--- src/rtl/ps2_transmitter.sv ---
// ps2_transmitter: host-to-device PS/2 send path.
// Lines are open-drain; an oe of 1 pulls the pin low.
module ps2_transmitter #(
  parameter int INHIBIT_CYCLES = 1200,
  parameter int TIMEOUT_CYCLES = 240000
) (
  input  logic       clk,
  input  logic       rst_n,
  input  logic [7:0] tx_data,
  input  logic       tx_valid,
  output logic       tx_ready,
  output logic       tx_busy,
  output logic       tx_done,
  output logic       tx_error,
  input  logic       ps2_clk,
  input  logic       ps2_data,
  output logic       ps2_clk_oe,
  output logic       ps2_data_oe
);

  localparam int IW = $clog2(INHIBIT_CYCLES + 1);
  localparam int TW = $clog2(TIMEOUT_CYCLES + 1);
  localparam logic [IW-1:0] ILAST = IW'(INHIBIT_CYCLES - 1);
  localparam logic [TW-1:0] TLAST = TW'(TIMEOUT_CYCLES - 1);

  typedef enum logic [2:0] {
    S_IDLE,
    S_INHIBIT,
    S_RTS,
    S_BITS,
    S_ACK,
    S_WAIT_REL
  } state_t;

  state_t        state, state_n;
  logic [7:0]    shift, shift_n;
  logic          par, par_n;
  logic [3:0]    bit_cnt, bit_cnt_n;
  logic [IW-1:0] icnt, icnt_n;
  logic [TW-1:0] tcnt, tcnt_n;
  logic          dbit, dbit_n;
  logic          done_n, error_n;
  logic          clk_s1, clk_s2, clk_last;
  logic          dat_s1, dat_s2;
  logic          fall, tmo;

  // Two-flop synchronisers; clk_last adds one more stage for edge detection.
  always_ff @(posedge clk) begin
    if (!rst_n) begin
      clk_s1   <= 1'b1;
      clk_s2   <= 1'b1;
      clk_last <= 1'b1;
      dat_s1   <= 1'b1;
      dat_s2   <= 1'b1;
    end else begin
      clk_s1   <= ps2_clk;
      clk_s2   <= clk_s1;
      clk_last <= clk_s2;
      dat_s1   <= ps2_data;
      dat_s2   <= dat_s1;
    end
  end

  assign fall = clk_last & ~clk_s2;
  assign tmo  = (tcnt == TLAST);

  always_ff @(posedge clk) begin
    if (!rst_n) begin
      state    <= S_IDLE;
      shift    <= '0;
      par      <= 1'b0;
      bit_cnt  <= '0;
      icnt     <= '0;
      tcnt     <= '0;
      dbit     <= 1'b0;
      tx_done  <= 1'b0;
      tx_error <= 1'b0;
    end else begin
      state    <= state_n;
      shift    <= shift_n;
      par      <= par_n;
      bit_cnt  <= bit_cnt_n;
      icnt     <= icnt_n;
      tcnt     <= tcnt_n;
      dbit     <= dbit_n;
      tx_done  <= done_n;
      tx_error <= error_n;
    end
  end

  always_comb begin
    state_n   = state;
    shift_n   = shift;
    par_n     = par;
    bit_cnt_n = bit_cnt;
    icnt_n    = icnt;
    tcnt_n    = tcnt;
    dbit_n    = dbit;
    done_n    = 1'b0;
    error_n   = 1'b0;
    unique case (state)
      S_IDLE: begin
        if (tx_valid) begin
          shift_n   = tx_data;
          par_n     = ~^tx_data;
          icnt_n    = '0;
          bit_cnt_n = '0;
          state_n   = S_INHIBIT;
        end
      end
      S_INHIBIT: begin
        if (icnt == ILAST) begin
          state_n = S_RTS;
        end else begin
          icnt_n = icnt + IW'(1);
        end
      end
      S_RTS: begin
        tcnt_n    = '0;
        dbit_n    = 1'b1;
        bit_cnt_n = '0;
        state_n   = S_BITS;
      end
      S_BITS: begin
        if (fall) begin
          tcnt_n = '0;
          if (bit_cnt < 4'd8) begin
            dbit_n    = ~shift[bit_cnt[2:0]];
            bit_cnt_n = bit_cnt + 4'd1;
          end else if (bit_cnt == 4'd8) begin
            dbit_n    = ~par;
            bit_cnt_n = bit_cnt + 4'd1;
          end else begin
            dbit_n    = 1'b0;
            bit_cnt_n = '0;
            state_n   = S_ACK;
          end
        end else if (tmo) begin
          error_n = 1'b1;
          state_n = S_IDLE;
        end else begin
          tcnt_n = tcnt + TW'(1);
        end
      end
      S_ACK: begin
        if (fall) begin
          tcnt_n = '0;
          if (dat_s2) begin
            error_n = 1'b1;
            state_n = S_IDLE;
          end else begin
            state_n = S_WAIT_REL;
          end
        end else if (tmo) begin
          error_n = 1'b1;
          state_n = S_IDLE;
        end else begin
          tcnt_n = tcnt + TW'(1);
        end
      end
      S_WAIT_REL: begin
        if (clk_s2 && dat_s2) begin
          done_n  = 1'b1;
          state_n = S_IDLE;
        end else if (fall) begin
          tcnt_n = '0;
        end else if (tmo) begin
          error_n = 1'b1;
          state_n = S_IDLE;
        end else begin
          tcnt_n = tcnt + TW'(1);
        end
      end
      default: state_n = S_IDLE;
    endcase
  end

  assign tx_ready    = (state == S_IDLE);
  assign tx_busy     = (state != S_IDLE);
  assign ps2_clk_oe  = (state == S_INHIBIT) || (state == S_RTS);
  assign ps2_data_oe = (state == S_RTS) || ((state == S_BITS) && dbit);

endmodule

--- config.mk ---
export PLATFORM = asap7
export DESIGN_NAME = ps2_transmitter
export DESIGN_NICKNAME = d
export VERILOG_FILES = /design/src/rtl/ps2_transmitter.sv
export SDC_FILE = /design/constraint.sdc
export NUM_CORES = 1
export LEC_CHECK = 0
export BUFFER_PORTS_ARGS = -buffer_cell BUFx2_ASAP7_75t_R
export CORE_UTILIZATION = 55
export CORNER = WC
export DETAILED_ROUTE_END_ITERATION = 8
export GPL_TIMING_DRIVEN = 0
export PLACE_DENSITY = 0.75
export SYNTH_ARGS = -nofsm -noshare
export SYNTH_HDL_FRONTEND = slang
export SYNTH_SLANG_ARGS = --single-unit
--- constraint.sdc ---
# times in ps, capacitances in fF
create_clock -name clk -period 520 [get_ports clk]
set_input_delay 78 -clock clk [delete_from_list [all_inputs] [get_ports clk]]
set_output_delay 78 -clock clk [all_outputs]
set_load 1 [all_outputs]
==> results of run 1 <==
logic make-up (layout without fill, tap and decap cells):
| logic type | count (synthesis) | count (layout) | share of synthesized area |
|---|---|---|---|
| xor+xnor | 11 | 11 | 0.0400 |
| flops | 53 | 53 | 0.351 |
| simple gates | 125 | 125 | 0.260 |
| buf+inv | 76 | 109 | 0.109 |
| compound gates | 89 | 89 | 0.241 |
synthesized netlist by cell type (3+ instances only):
master	number	share of area
AND5x1_ASAP7_75t_R	3	0.0079
AOI21x1_ASAP7_75t_R	7	0.019
AO32x1_ASAP7_75t_R	5	0.013
XNOR2x2_ASAP7_75t_R	9	0.033
OR2x2_ASAP7_75t_R	5	0.0099
OAI21x1_ASAP7_75t_R	15	0.040
OR4x1_ASAP7_75t_R	8	0.019
AND2x2_ASAP7_75t_R	19	0.038
OA211x2_ASAP7_75t_R	23	0.061
DFFHQNx1_ASAP7_75t_R	53	0.35
AND3x1_ASAP7_75t_R	25	0.050
AND4x1_ASAP7_75t_R	5	0.012
NOR2x1_ASAP7_75t_R	11	0.022
AO21x1_ASAP7_75t_R	21	0.042
BUFx2_ASAP7_75t_R	31	0.051
NAND2x1_ASAP7_75t_R	25	0.050
AO31x2_ASAP7_75t_R	6	0.032
OR5x1_ASAP7_75t_R	3	0.0079
OA21x2_ASAP7_75t_R	8	0.019
INVx1_ASAP7_75t_R	39	0.039
OR3x1_ASAP7_75t_R	17	0.034
BUFx6f_ASAP7_75t_R	4	0.013
worst max-delay path: cells and delay by family, from the launching register on:
kind | cells | cell delay (ps)
buffers and inverters | 3 | 103
flip-flops | 1 | 96
AO/OA/AOI/OAI | 3 | 148
AND/OR/NAND/NOR | 3 | 176
area by class of cell:
cell class                      instances  area share
Multi-Input combinational cell        225       0.492
Timing Repair Buffer                   25      0.0378
Inverter                               39      0.0351
Buffer                                 37      0.0633
Clock inverter                          2     0.00420
Tap cell                               64      0.0384
Sequential cell                        53       0.318
Clock buffer                            6      0.0117
registers in the layout, summed over array words and instances, names as in the netlist:
name,flops
tcnt,18
icnt,11
shift,8
bit_cnt,4
state,3
clk_last,1
clk_s1,1
clk_s2,1
dat_s1,1
dat_s2,1
dbit,1
par,1
tx_done,1
tx_error,1
stage by stage:
step | setup slack, ps | hold slack [ps] | power (mW)
CTS | 3.48 | 18.0 | 0.248
global route | 0.0167 | 17.2 | 0.256
global placement | -3.04 | 67.5 | 0.202
detailed placement | -4.69 | 68.3 | 0.202
finish | 7.77 | 18.8 | 0.248
floorplan | 16.3 | 67.4 | 0.189
how the worst max path moves through the flow:
stage	start	slack, ps	cells past startpoint	to
global placement	tcnt[1]	-3	8	tcnt[12]
global route	tcnt[0]	0.02	9	tcnt[4]
detailed placement	tcnt[0]	-5	9	tcnt[13]
CTS	tcnt[0]	3	9	tcnt[13]
finish	tcnt[0]	8	9	tcnt[4]
floorplan	tcnt[0]	16	9	tcnt[12]
power by group through the flow:
stage	Sequential, mW	Clock (mW)	Combinational [mW]
final	0.114	0.0487	0.0846
after global routing	0.115	0.0517	0.0891
after floorplan	0.117	0	0.0713
after global placement	0.118	0	0.0835
after CTS	0.115	0.0492	0.0846
after detailed placement	0.118	0	0.0839
per-layer routing:
metal  share of wire  wire, um
M6                 0         0
M3              0.52       369
M5             0.018        13
M7                 0         0
M2              0.39       279
M4             0.071        51
what timing repair did:
item	CTS	global route
endpoints found under the setup margin	2	4
pin swaps	1	0
hold endpoints to repair	2	0
setup buffers	2	3
resized for setup	0	1
hold buffers	2	0
==> Implementation_results.wiki, run 1 <==
{| class="wikitable"
! Metric !! Value
|-
| Antenna diode count || 0
|-
| Classification of the worst-slack hold path || input port to flip-flop
|-
| Total instance count after detailed placement || 436
|-
| Final min period || 512 ps
|-
| Crit end category || flip-flop
|-
| Setup TNS || 0 ps
|-
| Vias in the first global route || 2,868
|-
| Part of the power in combinational logic || 0.341
|-
| Post-route DRC violation count || 0
|-
| Number of input and output port buffers inserted || 18
|-
| Sequential power share || 0.462
|-
| Switching part of the total power || 0.325
|-
| Result of the run || complete, no violations
|-
| CP Class || flip-flop to flip-flop
|-
| Number of distinct library cells after synthesis || 30
|-
| Overflow left after global routing || 0
|-
| Max incr delay on CP || 96 ps
|-
| Number of max-cap violations || 0
|-
| Transition at the pin with the smallest max-transition slack || 151 ps
|-
| R2R Setup Slk || 8 ps
|-
| Clk root buf || BUFx2_ASAP7_75t_R
|-
| Final period util || 0.985
|-
| Filler instances || 428
|-
| Placed Instance Area || 47.3 um^2
|-
| Multi-input logic area || 23.9 um^2
|-
| Post-DP HPWL || 523 um
|-
| Most frequent cells in the layout || BUFx2_ASAP7_75t_R (60), DFFHQNx1_ASAP7_75t_R (53), INVx1_ASAP7_75t_R (39)
|-
| FF/Latch Area || 15.5 um^2
|-
| Count of placed standard cells in the final layout, fillers left out || 451
|-
| Starting density of the core || 0.573
|-
| Iteration count of the initial detailed-routing pass || 4
|-
| Worst clock skew || 11.6 ps
|-
| Antenna violation net count after detailed routing || 0
|-
| Area added between synthesis and finish || 10.3%
|-
| Final non-filler cell area || 48.6 um^2
|-
| TritonCTS buffer count || 5
|-
| Startpoint types || flip-flop
|-
| Post-Route WL || 714 um
|-
| Global-route M3 utilization || 0.154
|-
| TritonCTS Sinks || 53
|-
| Internal power || 0.167 mW
|-
| Ys async rst share || 0
|-
| Reg2reg path depth || 9
|-
| Cell count after synthesis || 354
|-
| TritonCTS clock tree || done
|-
| CTS Buffer Depth || 2
|-
| Finished Core Util || 0.631
|-
| Net switching power of the design || 0.0805 mW
|-
| DRC marker count from the first detailed-route iteration || 94
|-
| Max H-tree Level || 2
|-
| Worst reg2reg path startpoint || tcnt[0]
|-
| Most used DFF post-synth || DFFHQNx1_ASAP7_75t_R
|-
| Routed length per placed instance || 1.58 um
|-
| Maximum achievable frequency || 1.95 GHz
|-
| Full die area || 120 um^2
|-
| Die Y || 11.0 um
|-
| Required arrival time at the worst endpoint || 622 ps
|-
| Mapped cell area || 44.1 um^2
|-
| Share of post-route cells with drive strength above 1 || 0.380
|-
| Horiz. Die Dim || 11.0 um
|-
| Flip-flop and latch count after synthesis || 53
|-
| Global routing M2 resource utilization || 0.163
|-
| Pleak || 621 nW
|-
| Nets || 399
|-
| Number of pins with negative max-slew slack in the final report || 0
|-
| Areal power density over the cells || 5100 nW/um^2
|-
| Warning count from the yosys run || 1
|-
| Maximum number of pins on one net before global-route repair || 18
|-
| Crit-path cells || BUFx6f, OR4x1, OR2x2, OR4x2, BUFx2, OA211x2, AO21x1, OA211x2, BUFx2
|-
| Arrival time reported for the critical path endpoint || 615 ps
|-
| Synthesized net count || 367
|-
| Largest vdd supply drop || 1.93 mV
|-
| Top-level port count || 19
|-
| Start point of the worst hold path || ps2_clk
|-
| Seq/Total Area, Yosys || 0.351
|-
| Clock transition time at the flip-flop clock pins of the worst setup and hold paths || 81 ps
|-
| Final-report setup violation count || 0
|-
| Slew Limit Headroom || 0.529
|-
| Average cell area after synthesis || 0.125 um^2
|-
| Biggest fanout along the worst timing path || 7
|-
| Final hold violation count || 0
|-
| M4 track utilization from global routing || 0.0206
|-
| Clock latency at the later pin of the worst-skew pair || 93 ps
|-
| Global-route wire length before repair || 1.21 mm
|-
| Cell row count || 32
|-
| Weighted congestion reported at the end of routability-driven placement || 0.540
|-
| Total routing resource utilization after global routing || 0.0735
|-
| Share of power burned in the clock network || 0.197
|-
| Capturing point of the worst reg2reg path || tcnt[4]
|-
| Unrepaired setup endpoints after global routing || false
|-
| Standard cell with the maximum stage delay on the critical path || DFFHQNx1_ASAP7_75t_R
|-
| Hold Path Cell Cnt || 4
|-
| Floorplan core area || 77.0 um^2
|-
| Hold Path Sink || clk_s1
|-
| Number of vias per cell after detailed routing || 6.91
|-
| Via total after detailed routing || 3,117
|-
| Most common cell after layout, fill and taps aside || BUFx2_ASAP7_75t_R
|-
| Routing layer with the top usage in global route || M2
|}
Note: power is estimated with default switching activity, not from simulation.
==> run 2: changes to the inputs <==
--- a/config.mk
+++ b/config.mk
@@ -5,7 +5,7 @@
 export SDC_FILE = /design/constraint.sdc
 export NUM_CORES = 1
 export LEC_CHECK = 0
-export BUFFER_PORTS_ARGS = -buffer_cell BUFx2_ASAP7_75t_R
+export BUFFER_PORTS_ARGS = -buffer_cell BUFx4_ASAP7_75t_R
 export CORE_UTILIZATION = 55
 export CORNER = WC
 export DETAILED_ROUTE_END_ITERATION = 8
==> Implementation_results.wiki, run 2 (synthesis gave the netlist of run 1 again) <==
{| class="wikitable"
! Metric !! Value
|-
| Maximum number of pins on one net before global-route repair || 20 (+2)
|-
| M4 wire len || 45 um (-12%)
|-
| Classification of the worst-slack hold path || input port to flip-flop
|-
| Total routing resource utilization after global routing || 0.0747 (+0.00125)
|-
| Number of input and output port buffers inserted || 18 (unchanged)
|-
| Post-Route WL || 716 um (+0.28%)
|-
| Biggest fanout along the worst timing path || 7 (unchanged)
|-
| Crit-path cells || BUFx6f, OR4x1, OR2x2, OR4x2, BUFx2, OA211x2, AO21x1, OA211x2, BUFx2
|-
| Total instance count after detailed placement || 436 (unchanged)
|-
| Via total after detailed routing || 3,060 (-1.8%)
|-
| Final-report setup violation count || 0 (unchanged)
|-
| Final non-filler cell area || 49.4 um^2 (+1.6%)
|-
| Largest registers || tcnt x18, icnt x11, shift x8
|-
| TritonCTS Sinks || 53 (unchanged)
|-
| Antenna diode count || 0 (unchanged)
|-
| Total length of routed M3 wires || 373 um (+1.1%)
|-
| Maximum achievable frequency || 1.95 GHz (about the same)
|-
| Arrival time reported for the critical path endpoint || 619 ps (+4 ps)
|-
| Most frequent cells in the layout || DFFHQNx1_ASAP7_75t_R (53), BUFx2_ASAP7_75t_R (42), INVx1_ASAP7_75t_R (39)
|-
| Sum of buffers and inverters on the critical path || 3 (unchanged)
|-
| Post-route DRC violation count || 0 (unchanged)
|-
| Weighted congestion reported at the end of routability-driven placement || 0.541 (+0.13%)
|-
| Count of placed standard cells in the final layout, fillers left out || 450 (-0.22%)
|-
| Die Y || 11.0 um (unchanged)
|-
| Placed Instance Area || 47.8 um^2 (+1.1%)
|-
| Transition at the pin with the smallest max-transition slack || 151 ps (+0.352 ps)
|-
| Cell row count || 32 (unchanged)
|-
| Clk root buf || BUFx2_ASAP7_75t_R
|-
| Max H-tree Level || 2 (unchanged)
|-
| Start point of the worst hold path || ps2_clk
|-
| TritonCTS buffer count || 5 (unchanged)
|-
| Standard cell with the maximum stage delay on the critical path || DFFHQNx1_ASAP7_75t_R
|-
| Vias in the first global route || 2,884 (+0.56%)
|-
| Number of pins with negative max-slew slack in the final report || 0 (unchanged)
|-
| Most common cell after layout, fill and taps aside || DFFHQNx1_ASAP7_75t_R
|-
| Worst hold margin || 27.2 ps (+8.39 ps)
|-
| Register with the most flip-flops || tcnt
|-
| Largest vdd supply drop || 2.26 mV (+17%)
|-
| Clock latency at the later pin of the worst-skew pair || 96 ps (+3 ps)
|-
| Iteration count of the initial detailed-routing pass || 4 (unchanged)
|-
| TritonCTS clock tree || done
|-
| Final hold violation count || 0 (unchanged)
|-
| Top-level port count || 19 (unchanged)
|-
| Area added between synthesis and finish || 12.1%
|-
| Clock transition time at the flip-flop clock pins of the worst setup and hold paths || 89 ps (+7 ps)
|-
| Antenna violation net count after detailed routing || 0 (unchanged)
|-
| Pleak || 634 nW (+2.0%)
|-
| Worst reg2reg path startpoint || tcnt[0]
|-
| Post-DP HPWL || 531 um (+1.6%)
|-
| Number of max-cap violations || 0 (unchanged)
|-
| Max FFs per register || 18 (unchanged)
|-
| Floorplan core area || 77.0 um^2 (unchanged)
|-
| Crit end category || flip-flop
|-
| Global-route wire length before repair || 1.22 mm (+0.83%)
|-
| Max incr delay on CP || 97 ps (about the same)
|-
| Final min period || 512 ps (-0.121 ps)
|-
| Result of the run || complete, no violations
|-
| Top Family by Delay on Critical Path || simple AND/OR/NAND/NOR gates
|-
| CTS Buffer Depth || 2 (unchanged)
|-
| Final setup slack of the worst path || 7.89 ps (+0.121 ps)
|-
| Worst setup timing slack at the placement stage || -9.28 ps (-4.60 ps)
|-
| Nets || 398 (-0.25%)
|-
| Wl on M2 || 285 um (+2.2%)
|-
| Required arrival time at the worst endpoint || 627 ps (+4 ps)
|-
| Areal power density over the cells || 5050 nW/um^2 (-0.84%)
|-
| Filler instances || 407 (-4.9%)
|-
| Final period util || 0.985 (about the same)
|-
| Setup TNS || 0 ps (unchanged)
|-
| Routed length per placed instance || 1.59 um (+0.50%)
|-
| CP Class || flip-flop to flip-flop
|-
| Startpoint types || flip-flop
|-
| Number of vias per cell after detailed routing || 6.80 (-1.6%)
|-
| Slew Limit Headroom || 0.528 (-0.00110)
|-
| Start point of the critical path || tcnt[0]
|-
| Overflow left after global routing || 0 (unchanged)
|-
| Share of post-route cells with drive strength above 1 || 0.378 (-0.00161)
|-
| Horiz. Die Dim || 11.0 um (unchanged)
|-
| DRC marker count from the first detailed-route iteration || 54 (-43%)
|-
| Starting density of the core || 0.573 (unchanged)
|-
| Full die area || 120 um^2 (unchanged)
|-
| Worst clock skew || 12.6 ps (+1.03 ps)
|}
## run 2: cell types whose count changed in the layout (fill, tap and decap cells not counted), sizes merged
cell and delta:
BUF -2, CKINVDC +2, INV -1
## run 2: final timing paths
check	cells after the start	end	slack [ps]
hold / removal	4	clk_s1	27
hold reg to reg	1	dat_s2	63
setup / recovery	9	tcnt[4]	8
setup reg to reg	9	tcnt[4]	8
## run 2: final cells by class
cell class | instances | area (um^2) | share of cell area
tap | 64 | 1.87 | 0.0378
sequential | 53 | 15.5 | 0.313
clock inverter | 3 | 0.773 | 0.0156
multi-input combinational | 225 | 23.9 | 0.484
clock buffer | 5 | 0.365 | 0.00738
buffer | 37 | 3.08 | 0.0623
timing repair buffer | 24 | 2.27 | 0.0460
inverter | 39 | 1.71 | 0.0345
## run 2: timing repair
item | 4_1_cts | 5_1_grt
setup buffers | 3 | 1
cloned | 0 | 0
endpoints found under the hold margin | 0 | 2
endpoints found under the setup margin | 2 | 4
hold buffers | 0 | 2
pin swaps | 1 | 0
gates resized for setup | 0 | 1
## run 2: metal layers
layer	up-vias	track usage	part of all wire
M5	0	0.0169	0.015
M6	0	0	0
M2	1669	0.163	0.40
M3	104	0.159	0.52
M4	14	0.0216	0.063
M1	1273	-	-
M7	-	0	0
## run 2: report_power, final
part / switching, mW / internal [mW]
clock: 0.0350 / 0.0122
sequential: 0.00646 / 0.108
combinational: 0.0421 / 0.0454
## run 2: through the flow
stage	utilization	power (mW)
after floorplan	-	0.189
after global placement	0.621	0.205
after detailed placement	0.621	0.206
after CTS	0.638	0.250
after global routing	0.642	0.257
final	0.642	0.250
## run 2: worst reg2reg max path: cells and delay by family (launching register included)
family / cells / stage delay, ps
buffers and inverters: 3 / 102
AND/OR/NAND/NOR: 3 / 175
AO/OA/AOI/OAI: 3 / 152
flip-flops: 1 / 97
==> run 3: changes to the inputs <==
--- a/config.mk
+++ b/config.mk
@@ -10,6 +10,7 @@
 export CORNER = WC
 export DETAILED_ROUTE_END_ITERATION = 8
 export GPL_TIMING_DRIVEN = 0
+export MAX_ROUTING_LAYER = M5
 export PLACE_DENSITY = 0.75
 export SYNTH_ARGS = -nofsm -noshare
 export SYNTH_HDL_FRONTEND = slang
==> constraint.sdc (replaced) <==
# times in ps, capacitances in fF
create_clock -name clk -period 520 [get_ports clk]
set_input_delay 104 -clock clk [delete_from_list [all_inputs] [get_ports clk]]
set_output_delay 104 -clock clk [all_outputs]
set_load 1 [all_outputs]
==> Implementation_results.wiki, run 3 (synthesis gave the netlist of run 1 again) <==
{| class="wikitable"
! Metric !! Value
|-
| Result of the run || complete, no violations
|-
| Weighted congestion reported at the end of routability-driven placement || 0.570 (+5.3%)
|-
| Antenna diode count || 0 (unchanged)
|-
| Post-DP HPWL || 531 um (unchanged)
|-
| Post-route DRC violation count || 0 (unchanged)
|-
| Net switching power of the design || 0.0834 mW (-0.15%)
|-
| Die Y || 11.0 um (unchanged)
|-
| Number of pins with negative max-slew slack in the final report || 0 (unchanged)
|-
| Standard cell with the maximum stage delay on the critical path || DFFHQNx1_ASAP7_75t_R
|-
| Via total after detailed routing || 3,037 (-0.75%)
|-
| Top-level port count || 19 (unchanged)
|-
| Pleak || 632 nW (-0.30%)
|-
| Maximum number of pins on one net before global-route repair || 20 (unchanged)
|-
| Number of max-cap violations || 0 (unchanged)
|-
| TritonCTS Sinks || 53 (unchanged)
|-
| Classification of the worst-slack hold path || input port to flip-flop
|-
| Nets || 396 (-0.50%)
|-
| Slew Limit Headroom || 0.530 (+0.00159)
|-
| Finished Core Util || 0.640 (-0.00189)
|-
| Crit end category || flip-flop
|-
| Clock transition time at the flip-flop clock pins of the worst setup and hold paths || 89 ps (about the same)
|-
| Horiz. Die Dim || 11.0 um (unchanged)
|-
| Starting density of the core || 0.573 (unchanged)
|-
| Areal power density over the cells || 5060 nW/um^2 (+0.18%)
|-
| Multi-input logic area || 23.9 um^2 (unchanged)
|-
| Final-report setup violation count || 0 (unchanged)
|-
| Max FFs per register || 18 (unchanged)
|-
| Transition at the pin with the smallest max-transition slack || 150 ps (-0.510 ps)
|-
| Reg2reg path depth || 9 (unchanged)
|-
| Number of input and output port buffers inserted || 18 (unchanged)
|-
| Share of post-route cells with drive strength above 1 || 0.375 (-0.00324)
|-
| DRC marker count from the first detailed-route iteration || 84 (+56%)
|-
| Most frequent cells in the layout || DFFHQNx1_ASAP7_75t_R (53), BUFx2_ASAP7_75t_R (40), INVx1_ASAP7_75t_R (39)
|-
| End point of the critical path || tcnt[4]
|-
| Startpoint types || flip-flop
|-
| Cell row count || 32 (unchanged)
|-
| Worst hold margin || 26.8 ps (-0.307 ps)
|-
| Worst reg2reg path startpoint || tcnt[0]
|-
| Total power || 0.249 mW (-0.11%)
|-
| Number of vias per cell after detailed routing || 6.78 (-0.31%)
|-
| Start point of the critical path || tcnt[0]
|-
| FF/Latch Area || 15.5 um^2 (unchanged)
|-
| DR top layer || M5
|-
| CP Class || flip-flop to flip-flop
|-
| Iteration count of the initial detailed-routing pass || 3 (-1)
|-
| Routed length per placed instance || 1.59 um (-0.26%)
|-
| Biggest fanout along the worst timing path || 7 (unchanged)
|-
| Top Family by Delay on Critical Path || simple AND/OR/NAND/NOR gates
|-
| Clock latency at the later pin of the worst-skew pair || 95 ps (about the same)
|-
| M4 wire len || 35 um (-22%)
|-
| TritonCTS buffer count || 5 (unchanged)
|-
| Final non-filler cell area || 49.3 um^2 (-0.30%)
|-
| Final min period || 512 ps (-0.364 ps)
|-
| R2R Setup Slk || 8 ps (about the same)
|-
| Part of the power in combinational logic || 0.351 (about the same)
|-
| Path length in cells of the critical path || 9 (unchanged)
|-
| Full die area || 120 um^2 (unchanged)
|-
| Total routing resource utilization after global routing || 0.0973 (+0.0225)
|-
| Global-route wire length before repair || 1.22 mm (unchanged)
|-
| Max incr delay on CP || 97 ps (about the same)
|-
| Floorplan core area || 77.0 um^2 (unchanged)
|-
| Antenna violation net count after detailed routing || 0 (unchanged)
|-
| Largest vdd supply drop || 2.09 mV (-7.5%)
|-
| Share of power burned in the clock network || 0.189 (about the same)
|-
| Overflow left after global routing || 0 (unchanged)
|-
| Filler instances || 411 (+0.98%)
|-
| Required arrival time at the worst endpoint || 626 ps (about the same)
|-
| Register with the most flip-flops || tcnt
|-
| Wl on M2 || 294 um (+3.2%)
|-
| Worst clock skew || 12.7 ps (+0.0927 ps)
|-
| Maximum achievable frequency || 1.95 GHz (about the same)
|-
| Crit-path cells || BUFx6f, OR4x1, OR2x2, OR4x2, BUFx2, OA211x2, AO21x1, OA211x2, BUFx2
|-
| Vias in the first global route || 2,874 (-0.35%)
|-
| Max H-tree Level || 2 (unchanged)
|-
| Area added between synthesis and finish || 11.8%
|-
| TritonCTS clock tree || done
|-
| Final hold violation count || 0 (unchanged)
|-
| Switching part of the total power || 0.334 (about the same)
|-
| Total length of routed M3 wires || 370 um (-0.80%)
|-
| Arrival time reported for the critical path endpoint || 618 ps (about the same)
|-
| Post-Route WL || 711 um (-0.70%)
|-
| Start point of the worst hold path || ps2_clk
|-
| Capturing point of the worst reg2reg path || tcnt[4]
|-
| Clk root buf || BUFx2_ASAP7_75t_R
|-
| Placed Instance Area || 47.8 um^2 (unchanged)
|-
| Internal power || 0.165 mW (about the same)
|-
| Sum of buffers and inverters on the critical path || 3 (unchanged)
|-
| Sequential power share || 0.459 (about the same)
|-
| Most common cell after layout, fill and taps aside || DFFHQNx1_ASAP7_75t_R
|-
| CTS Buffer Depth || 2 (unchanged)
|-
| Largest registers || tcnt x18, icnt x11, shift x8
|-
| Final period util || 0.984 (about the same)
|}
## run 3: changes by cell type in the layout (fill, tap and decap cells not counted), sizes merged
cell / change
BUF: -2
## run 3: repair_timing
| item | CTS | global route |
|---|---|---|
| setup endpoints to repair | 2 | 4 |
| setup buffers | 3 | 1 |
| gates resized for setup | 0 | 1 |
| hold buffers | 0 | 0 |
| hold endpoints to repair | 0 | 0 |
| pin swaps | 1 | 0 |
## run 3: worst min-delay path by stage
stage | endpoint | slack, ps | cells past startpoint
after detailed placement | clk_s2 | 68 | 1
after global routing | clk_s1 | 25 | 3
after global placement | clk_s2 | 68 | 1
after CTS | clk_s1 | 28 | 3
final | clk_s1 | 27 | 3
after floorplan | clk_s2 | 67 | 1
## run 3: cell type report
cell class | instances | area share
Buffer | 37 | 0.0624
Multi-Input combinational cell | 225 | 0.485
Timing Repair Buffer | 22 | 0.0432
Clock inverter | 3 | 0.0157
Clock buffer | 5 | 0.00740
Sequential cell | 53 | 0.314
Tap cell | 64 | 0.0379
Inverter | 39 | 0.0346
## run 3: worst reg2reg max path, stage delays in order, from the launching register on
cell and delay, ps:
DFFHQNx1_ASAP7_75t_R 97, BUFx6f_ASAP7_75t_R 37, OR4x1_ASAP7_75t_R 63, OR2x2_ASAP7_75t_R 47, OR4x2_ASAP7_75t_R 66, BUFx2_ASAP7_75t_R 35, OA211x2_ASAP7_75t_R 62, AO21x1_ASAP7_75t_R 38
OA211x2_ASAP7_75t_R 52, BUFx2_ASAP7_75t_R 30
## run 3: power by group through the flow
stage	clock network (mW)	logic [mW]	registers (mW)
2_1_floorplan	0	0.0713	0.117
3_3_place_gp	0	0.0867	0.118
3_5_place_dp	0	0.0872	0.119
4_1_cts	0.0474	0.0877	0.115
5_1_grt	0.0499	0.0920	0.115
6_report	0.0473	0.0876	0.115
## run 3: routing by layer
metal | up-vias | GRT usage
M2 | 1646 | 0.168
M7 | - | -
M3 | 108 | 0.159
M5 | 0 | 0.0162
M6 | 0 | -
M4 | 14 | 0.0173
M1 | 1269 | -
## run 3: stage by stage
step	std cells	setup WS [ps]	TNS, ps
6_report	448	8.26	0
5_1_grt	448	-0.125	-0.125
4_1_cts	447	1.46	0
3_5_place_dp	436	-9.34	-18.2
3_3_place_gp	436	-5.55	-10.3
2_1_floorplan	354	16.3	0
